==> config.mk <==
export PLATFORM = asap7
export DESIGN_NAME = uart_tx_serializer_flat
export DESIGN_NICKNAME = d
export VERILOG_FILES = /design/src/rtl/uart_pkg.sv /design/src/rtl/uart_tx_serializer_if.sv /design/src/rtl/uart_baud_gen.sv /design/src/rtl/uart_tx_serializer.sv /design/src/flat_wrapper.sv
export SDC_FILE = /design/constraint.sdc
export NUM_CORES = 1
export LEC_CHECK = 0
export BUFFER_PORTS_ARGS = -buffer_cell BUFx2_ASAP7_75t_R
export CORE_MARGIN = 2.5
export CORE_UTILIZATION = 40
export CORNER = BC
export CTS_BUF_LIST = BUFx4_ASAP7_75t_R BUFx8_ASAP7_75t_R
export DETAILED_ROUTE_END_ITERATION = 8
export PLACE_DENSITY_LB_ADDON = 0.2
export SLEW_MARGIN = 20
export SYNTH_ARGS = -nofsm -noshare
export SYNTH_HDL_FRONTEND = slang
export SYNTH_HIERARCHICAL = 1
export SYNTH_MINIMUM_KEEP_SIZE = 0
export SYNTH_SLANG_ARGS = --single-unit
==> constraint.sdc <==
# times in ps, capacitances in fF
create_clock -name clk -period 200 [get_ports clk]
set_input_delay 0 -clock clk [delete_from_list [all_inputs] [get_ports clk]]
set_output_delay 0 -clock clk [all_outputs]
set_load 2 [all_outputs]
==> src/rtl/uart_pkg.sv <==
// rtl/uart_pkg.sv - shared types and helpers for the UART transmit path
//
// Purpose: frame FSM state encoding and the clocks-per-bit divisor helper
// used by the serializer top and its baud generator.
// Ports: none (package).

package uart_pkg;

  typedef enum logic [1:0] {
    IDLE,
    START,
    DATA,
    STOP
  } uart_state_t;

  // Integer divisor; any remainder is dropped, so the real baud rate runs
  // slightly fast when CLK_FREQ is not an exact multiple of BAUD.
  function automatic int clks_per_bit(input int freq, input int baud);
    return freq / baud;
  endfunction

endpackage

==> src/rtl/uart_tx_serializer_if.sv <==
// rtl/uart_tx_serializer_if.sv - byte request / serial line bundle for the UART transmitter
//
// Purpose: groups the request handshake from the ADC control FSM together
// with the transmitter status and line outputs.
// Ports (signals):
//   data_in    [7:0] byte offered for transmission (master -> slave)
//   new_data         single-cycle request strobe   (master -> slave)
//   tx_busy          frame in progress             (slave -> master)
//   tx               serial line, idle high        (slave -> master)
//   frame_done       last cycle of last stop bit   (slave -> master)

interface uart_tx_serializer_if;

  logic [7:0] data_in;
  logic       new_data;
  logic       tx_busy;
  logic       tx;
  logic       frame_done;

  modport master (
    output data_in,
    output new_data,
    input  tx_busy,
    input  tx,
    input  frame_done
  );

  modport slave (
    input  data_in,
    input  new_data,
    output tx_busy,
    output tx,
    output frame_done
  );

endinterface

==> src/rtl/uart_baud_gen.sv <==
// rtl/uart_baud_gen.sv - bit-period counter for the UART transmitter
//
// Purpose: counts 0..CLKS_PER_BIT-1 while enabled and flags the final count
// of each bit period. Held at zero whenever en is low, so the first enabled
// cycle always starts a fresh bit period.
// Ports:
//   clk       system clock
//   reset     synchronous, active-high
//   en        count enable (frame in progress)
//   tick      high in the last cycle of a bit period
//   pre_tick  high in the second-to-last cycle of a bit period; lets the
//             parent load registered outputs that must line up with tick

module uart_baud_gen #(
  parameter int CLKS_PER_BIT = 434
) (
  input  logic clk,
  input  logic reset,
  input  logic en,
  output logic tick,
  output logic pre_tick
);

  localparam int CNT_W = $clog2(CLKS_PER_BIT);
  localparam logic [CNT_W-1:0] CNT_LAST = CNT_W'(CLKS_PER_BIT - 1);
  localparam logic [CNT_W-1:0] CNT_PRE  = CNT_W'(CLKS_PER_BIT - 2);

  logic [CNT_W-1:0] cnt_q;
  logic [CNT_W-1:0] cnt_d;

  always_comb begin
    cnt_d = cnt_q;
    if (!en) begin
      cnt_d = '0;
    end else if (cnt_q == CNT_LAST) begin
      cnt_d = '0;
    end else begin
      cnt_d = cnt_q + 1'b1;
    end
  end

  always_ff @(posedge clk) begin
    if (reset) begin
      cnt_q <= '0;
    end else begin
      cnt_q <= cnt_d;
    end
  end

  assign tick     = en && (cnt_q == CNT_LAST);
  assign pre_tick = en && (cnt_q == CNT_PRE);

endmodule

==> src/rtl/uart_tx_serializer.sv <==
// rtl/uart_tx_serializer.sv - 8N1/8N2 UART transmitter fed one byte per request strobe
//
// Purpose: accepts a byte when new_data is seen in IDLE and shifts it out
// LSB first as start bit, 8 data bits and STOP_BITS stop bits. Requests that
// arrive while a frame is in flight are dropped.
// Ports:
//   clk    system clock, rising edge
//   reset  synchronous, active-high; aborts any frame in progress
//   bus    slave side of uart_tx_serializer_if
//            data_in/new_data in, tx/tx_busy/frame_done out (all registered)
// Parameters:
//   CLK_FREQ, BAUD  clock and line rate in Hz / bit/s; CLK_FREQ/BAUD >= 2
//   STOP_BITS       1 or 2

module uart_tx_serializer
  import uart_pkg::*;
#(
  parameter int CLK_FREQ  = 50_000_000,
  parameter int BAUD      = 115_200,
  parameter int STOP_BITS = 1
) (
  input  logic                 clk,
  input  logic                 reset,
  uart_tx_serializer_if.slave  bus
);

  localparam int CLKS_PER_BIT = clks_per_bit(CLK_FREQ, BAUD);
  localparam logic STOP_LAST  = 1'(STOP_BITS - 1);

  uart_state_t state_q, state_d;
  logic [7:0]  shift_q, shift_d;
  logic [2:0]  bit_idx_q, bit_idx_d;
  logic        stop_cnt_q, stop_cnt_d;
  logic        tx_q, tx_d;
  logic        tx_busy_q, tx_busy_d;
  logic        frame_done_q, frame_done_d;

  logic        baud_en;
  logic        tick;
  logic        pre_tick;
  logic        last_stop;

  // Counter runs only while a frame is active, so entering START always
  // begins with a zeroed count.
  assign baud_en   = (state_q != IDLE);
  assign last_stop = (stop_cnt_q == STOP_LAST);

  uart_baud_gen #(
    .CLKS_PER_BIT (CLKS_PER_BIT)
  ) u_baud_gen (
    .clk      (clk),
    .reset    (reset),
    .en       (baud_en),
    .tick     (tick),
    .pre_tick (pre_tick)
  );

  always_comb begin
    state_d    = state_q;
    shift_d    = shift_q;
    bit_idx_d  = bit_idx_q;
    stop_cnt_d = stop_cnt_q;

    case (state_q)
      IDLE: begin
        if (bus.new_data) begin
          state_d    = START;
          shift_d    = bus.data_in;
          bit_idx_d  = 3'd0;
          stop_cnt_d = 1'b0;
        end
      end
      START: begin
        if (tick) begin
          state_d   = DATA;
          bit_idx_d = 3'd0;
        end
      end
      DATA: begin
        if (tick) begin
          shift_d = {1'b0, shift_q[7:1]};
          if (bit_idx_q == 3'd7) begin
            state_d    = STOP;
            stop_cnt_d = 1'b0;
          end else begin
            bit_idx_d = bit_idx_q + 3'd1;
          end
        end
      end
      STOP: begin
        if (tick) begin
          if (last_stop) begin
            state_d = IDLE;
          end else begin
            stop_cnt_d = stop_cnt_q + 1'b1;
          end
        end
      end
      default: state_d = IDLE;
    endcase

    // Outputs are derived from the next state so the registered line level
    // changes on the same edge as the state it belongs to.
    case (state_d)
      START:   tx_d = 1'b0;
      DATA:    tx_d = shift_d[0];
      default: tx_d = 1'b1;
    endcase
    tx_busy_d = (state_d != IDLE);

    // Loaded one cycle early so the pulse lands in the final stop cycle.
    frame_done_d = (state_q == STOP) && last_stop && pre_tick;
  end

  always_ff @(posedge clk) begin
    if (reset) begin
      state_q      <= IDLE;
      shift_q      <= 8'h00;
      bit_idx_q    <= 3'd0;
      stop_cnt_q   <= 1'b0;
      tx_q         <= 1'b1;
      tx_busy_q    <= 1'b0;
      frame_done_q <= 1'b0;
    end else begin
      state_q      <= state_d;
      shift_q      <= shift_d;
      bit_idx_q    <= bit_idx_d;
      stop_cnt_q   <= stop_cnt_d;
      tx_q         <= tx_d;
      tx_busy_q    <= tx_busy_d;
      frame_done_q <= frame_done_d;
    end
  end

  assign bus.tx         = tx_q;
  assign bus.tx_busy    = tx_busy_q;
  assign bus.frame_done = frame_done_q;

endmodule

==> src/flat_wrapper.sv <==
// flat-port wrapper written by rule: the top's interface ports become plain ports
module uart_tx_serializer_flat import uart_pkg::*;
#(
  parameter int CLK_FREQ  = 50_000_000,
  parameter int BAUD      = 115_200,
  parameter int STOP_BITS = 1
)
  (clk, reset, bus_data_in, bus_new_data, bus_tx_busy, bus_tx, bus_frame_done);
  uart_tx_serializer_if bus_i ();
  input  logic clk;
  input  logic reset;
  input wire logic [$bits(bus_i.data_in)-1:0] bus_data_in;
  input wire logic [$bits(bus_i.new_data)-1:0] bus_new_data;
  output wire logic [$bits(bus_i.tx_busy)-1:0] bus_tx_busy;
  output wire logic [$bits(bus_i.tx)-1:0] bus_tx;
  output wire logic [$bits(bus_i.frame_done)-1:0] bus_frame_done;
  assign bus_i.data_in = bus_data_in;
  assign bus_i.new_data = bus_new_data;
  assign bus_tx_busy = bus_i.tx_busy;
  assign bus_tx = bus_i.tx;
  assign bus_frame_done = bus_i.frame_done;
  uart_tx_serializer #(.CLK_FREQ(CLK_FREQ), .BAUD(BAUD), .STOP_BITS(STOP_BITS)) u_core (.clk(clk), .reset(reset), .bus(bus_i));
endmodule
==> Word-level counts from Yosys, hierarchy flattened <==
Cells that the tools add are included.
{ "word_totals": {"wordCells": 64, "output_inout_bits": 3, "reg_bits": 26} }
{ "op_classes": {"n_mux": 22, "n_reduce_logical": 14, "bitwise": 2, "eq_ne": 14, "n_addsub": 3} }
{ "op_table": {"columns": ["op", "n"], "rows": [
  ["$eq 9x9->1 const B", 2],
  ["$mux 8", 2],
  ["$pmux 8 s2", 1],
  ["$mux 2", 6],
  ["$mux 3", 4],
  ["$reduce_and 5->1", 2],
  ["$add 9x1->9 const B", 1],
  ["$pmux 3 s3", 1],
  ["$ne 2x1->1 const B", 4],
  ["$pmux 2 s4", 1],
  ["$eq 2x2->1 const B", 3],
  ["$reduce_bool 2->1", 3],
  ["$reduce_bool 3->1", 2],
  ["$mux 1", 5],
  ["$eq 2x1->1 const B", 2],
  ["$logic_and 1x1->1", 4],
  ["$ne 2x2->1 const B", 2],
  ["$add 3x1->3 const B", 1],
  ["$eq 3x3->1 const B", 1],
  ["$pmux 1 s3", 1],
  ["$reduce_and 3->1", 1],
  ["$reduce_or 3->1", 1],
  ["$logic_not 2->1", 1],
  ["$not 1->1", 2],
  ["other kinds (2)", 2]
]} }

==> Longest topological paths before layout <==
{ "depth": {"depth_word": 6, "depth_mapped": 9, "mapped_depth_nobuf": 7} }

==> Hierarchy <==
Netlist, hierarchy kept.
{ "modules_own_cells": {"columns": ["module", "n_inst", "cells_per_inst", "area_per_inst_um2"], "rows": [
  ["uart_tx_serializer", 1, 97, 12.612],
  ["uart_baud_gen", 1, 56, 7.494]
]} }

==> Least setup slack after synthesis <==
OpenSTA, ideal clock, no wires.
{ "synth_timing": {"kind": "register to register", "start": "register u_core.u_baud_gen.cnt_q[0]", "end": "register u_core.tx_q (netlist: u_core/bus.tx)", "required_ps": 184.9, "synth_period_minus_slack_ps": 229.1, "path_stages_with_launch": 10, "n_path_buf": 2, "setup_time_ps": 15.1, "t_arrival_ps": 214.0, "path_slack_ps": -29.1, "path_cell_list": "DFFHQNx1 > BUFx3 > INVx1 > AND5x1 > AND3x1 > INVx1 > OR3x1 > BUFx3 > OAI21x1 > OA33x2"} }
{ "synth_via": {"elab_chain_len": 6, "elab_cells_between_ends": 11, "cone_classes": "eq/ne: 3; mux: 7; reduce/logical: 1"} }
{ "synth_lines": {"columns": ["element", "line", "text"], "rows": [
  ["start: declaration", "uart_baud_gen.sv:28", "logic [CNT_W-1:0] cnt_q;"],
  ["start signal: assignment", "uart_baud_gen.sv:46", "cnt_q <= cnt_d;"],
  ["$eq 9x9->1 (*)", "uart_baud_gen.sv:50", "assign tick = en && (cnt_q == CNT_LAST);"],
  ["$logic_and 1x1->1 (*)", "uart_baud_gen.sv:50", null],
  ["net u_core.tick", "uart_tx_serializer.sv:39", "logic tick;"],
  ["$mux 2, on equally long branches", "uart_tx_serializer.sv:91, uart_tx_serializer.sv:74, uart_tx_serializer.sv:80", null],
  ["$pmux 2 s4", "uart_tx_serializer.sv:64", "case (state_q)"],
  ["$eq 2x2->1 or $eq 2x1->1 (tied branches)", "uart_tx_serializer.sv:104", "case (state_d)"],
  ["$pmux 1 s2 (*)", "uart_tx_serializer.sv:104", null],
  ["end signal: assignment", "uart_tx_serializer.sv:129", "tx_q <= tx_d;"],
  ["end: declaration", "uart_tx_serializer.sv:34", "logic tx_q, tx_d;"]
]} }
The timed path passes the listed nets; every way through them passes the cells marked *. The select of a mux whose other input is x is not followed.
A chain may end at the register's enable or synchronous reset.

==> Worst setup path after layout <==
{ "layout_timing": {"start": "register u_core.u_baud_gen.cnt_q[8]", "end": "register u_core.bit_idx_q[2]"} }
{ "layout_via": {"elab_chain_len": 4, "elab_cells_between_ends": 5, "cone_classes": "eq/ne: 3; reduce/logical: 2"} }
{ "layout_lines": {"columns": ["element", "line", "text"], "rows": [
  ["$eq 9x9->1 (*)", "uart_baud_gen.sv:50", null],
  ["$logic_and 1x1->1 (*)", "uart_baud_gen.sv:50", null],
  ["net u_core.tick", "uart_tx_serializer.sv:39", null],
  ["$ne 2x1->1 (no source line)", null, null],
  ["$reduce_and 5->1 (no source line) (*)", null, null],
  ["end signal: assignment", "uart_tx_serializer.sv:127", "bit_idx_q <= bit_idx_d;"],
  ["end: declaration", "uart_tx_serializer.sv:32", "logic [2:0] bit_idx_q, bit_idx_d;"]
]} }
The timed path passes the listed nets; every way through them passes the cells marked *.

==> summary.txt <==
Detailed routing
  – Vias per std cell: 6.05
  – Drt wl/cell: 1.50 µm
  – Final wirelength: 373 µm
  – M2 WL: 162 µm
  – Drt drc: 0
  – DR vias: 1500
  – DR iter-0 viols: 19
  – Routed Antenna Nets: 0
  – M4 WL: 25 µm
  – M3 wire len: 168 µm
  – Detailed-router iteration count before antenna repair: 2

Finish
  – Synthesis-to-finish area growth: 25.6%
  – Post-layout util: 0.533
  – Post-Layout Cell Count: 248
  – Fraction of final layout cells with drive strength greater than 1: 0.460
  – Post-route cell area: 25.3 µm²
  – Multi-input gate area: 11.2 µm²
  – FF+latch area: 7.29 µm²
  – Ant diodes: 0
  – Layout fillers: 252
  – Nets@finish: 210

Synthesis
  – Asr flop ratio synth: 0
  – Cells after synthesis: 153
  – Post-Syn Area: 20.1 µm²
  – Top FF cell, synth: DFFHQNx1
  – Area leader, netlist: DFFHQNx1
  – Dominant cells by area after synthesis: DFFHQNx1 36%, OR3x1 7.0%, NAND2x1 5.7%
  – Yosys warns: 34
  – Syn Nets: 164
  – Avg Synthesized Cell Area: 0.131 µm²
  – Yosys top cell area share: 0.363
  – Seq/Total Area, Yosys: 0.363
  – Synth unique cells: 33
  – Yosys reg bits: 25

Clock tree
  – Worst-skew pair later-pin latency: 41 ps
  – Reg clk slew, reported paths: 22 ps
  – Total CTS buffers: 3
  – Max Root-Sink Buffers: 2
  – Clock Tree Root: BUFx4
  – H-tree depth: 1
  – CTS tree: built
  – Setup repair bufs after CTS: 0
  – CTS Sinks: 25

Placed design
  – DP Worst Slack: 3.72 ps
  – Placed instance count: 224
  – Port bufs: 13
  – HPWL after detailed placement: 276 µm
  – Post-Place Cell Area: 23.4 µm²
  – Routability cong.: 0.512

GRT
  – First-pass GRT wire length: 630 µm
  – GR Util All Layers: 0.0318
  – Grt ovf: 0
  – Number of global-route vias before repair: 1505
  – Largest net degree at the start of global routing: 15

STA
  – Worst setup margin: 4.81 ps
  – RSZ-0062 raised after global routing: no
  – Final Skew: 2.94 ps
  – Minimum clock period: 195 ps
  – Hold slack: 1.28 ps
  – Final TNS setup: 0 ps
  – Hold Fails Final Rpt: 0
  – Endpoints failing setup: 0
  – Fmax: 5120 MHz
  – Final Cycle Share: 0.976
  – Slew Limit Fails: 0
  – Least-Margin Pin Slew: 46.6 ps
  – Max-slew headroom: 0.854

Floorplan
  – Die ar.: 146 µm²
  – Starting Density: 0.424
  – Core area: 47.4 µm²
  – DIE WIDTH: 12.1 µm
  – I/O Pins: 14
  – Vertical die dimension: 12.1 µm
  – Row cnt: 25

Power and ir drop
  – Max VDD drop: 0.00299 V
  – Clock power share: 0.274
  – Overall power: 0.363 mW
  – Psw: 0.0957 mW
  – Switch share: 0.264
  – P_int: 0.267 mW
  – Seq pwr share: 0.547
  – Pwr per Cell Area: 14400 nW/µm²
  – Comb pwr share: 0.179
  – Leakage: 15.5 nW

Run
  – Max-cap viol count: 0

Setup path
  – Critical path peak fanout: 8
  – Required time of the critical path: 230 ps
  – Arrival time at the worst endpoint: 225 ps
  – CP Launch Type: flip-flop
  – Crit. End Element: flip-flop
  – Kind of critical path: reg2reg

Worst hold path
  – Hold Path Class: in2reg

Outcome
  – Status: finished, final reports clean
==> power by group through the flow <==
stage	logic [mW]	clock network (mW)	registers (mW)
final	0.0650	0.0994	0.198
after global routing	0.0680	0.106	0.199
after CTS	0.0650	0.101	0.198
after detailed placement	0.0559	0	0.206
after global placement	0.0554	0	0.206
after floorplan	0.0452	0	0.205
==> routing by layer <==
| metal | vias up | global-route usage | part of all wire |
|---|---|---|---|
| M1 | 626 | - | - |
| M2 | 796 | 0.0731 | 0.43 |
| M3 | 67 | 0.0575 | 0.45 |
| M4 | 11 | 0.0105 | 0.067 |
| M5 | 0 | 0.0137 | 0.046 |
| M6 | 0 | 0 | 0 |
| M7 | - | 0 | 0 |
==> final timing paths <==
check        depth (start not counted)  slack [ps]                               end                                  start
min                                  4           1          u_core/bus.tx$_SDFF_PP1_                           bus_new_data
min reg2reg                          1          41  u_core/bit_idx_q[2]$_SDFFE_PP0P_       u_core/bit_idx_q[2]$_SDFFE_PP0P_
max                                  7           5  u_core/bit_idx_q[2]$_SDFFE_PP0P_  u_core/u_baud_gen/cnt_q[8]$_SDFF_PP0_
max reg2reg                          7           5  u_core/bit_idx_q[2]$_SDFFE_PP0P_  u_core/u_baud_gen/cnt_q[8]$_SDFF_PP0_
==> state kept, by name, indices dropped and copies added (netlist names) <==
signal	count
u_core/state_q	2
u_core/bus.tx	1
u_core/bit_idx_q	3
u_core/shift_q	8
u_core/bus.frame_done	1
u_core/bus.tx_busy	1
u_core/u_baud_gen/cnt_q	9
==> kinds of logic after synthesis <==
kind of cell    count (synthesis)  synth area share
xor+xnor                        4            0.0319
compound gates                 40             0.255
buf+inv                        31            0.0972
simple gates                   53             0.253
flops                          25             0.363
==> critical path, cell delays in order (launching register included) <==
cell and delay (ps):
DFFHQNx1 43, INVx2 9, AND5x2 30, AND3x4 24, INVx2 8, OR3x2 34, OR3x1 24, AOI211x1 11
==> final cells by class <==
class	instances	share of cell area
Clock buffer	3	0.0121
Multi-Input combinational cell	97	0.443
Clock inverter	1	0.00231
Tap cell	50	0.0577
Sequential cell	25	0.289
Timing Repair Buffer	51	0.157
Inverter	21	0.0393
==> repair_timing <==
action / 4_1_cts / 5_1_grt
hold endpoints to repair: 12 / 0
resized for setup: 0 / 1
hold buffers: 21 / 0
setup endpoints to repair: 0 / 2
==> synth_stat cells, types with 4 or more instances <==
cell type,count
AOI21x1,8
BUFx3,4
AND3x1,4
AND2x2,4
OAI21x1,7
NAND2x1,13
INVx1,20
DFFHQNx1,25
OR4x1,5
OR3x1,16
OA21x2,8
XOR2x2,4
OA211x2,5
==> placed cells by master (no fill, tap or decap) <==
master	instances
AND4x1	3
AND2x2	4
INVx1	17
AOI22x1	1
AND3x2	1
OA21x2	8
AND5x2	1
BUFx4	3
AND2x4	1
AO32x2	1
DFFHQNx1	25
XOR2x2	4
AND3x1	2
AND3x4	2
NAND2x1	13
NOR2x1	1
OAI21x1	7
OR4x1	5
OR5x1	1
AOI21x1	8
AOI211x1	1
AO21x1	2
BUFx3	17
INVx2	4
OA33x2	1
OR2x2	1
AND5x1	1
OR3x1	15
AOI221x1	3
NAND3x1	1
OA211x2	5
BUFx2	34
INVx3	1
AO31x2	1
OR3x2	1
OA31x2	1
AO221x1	1
No activity file was read; power rests on OpenSTA's default activity.
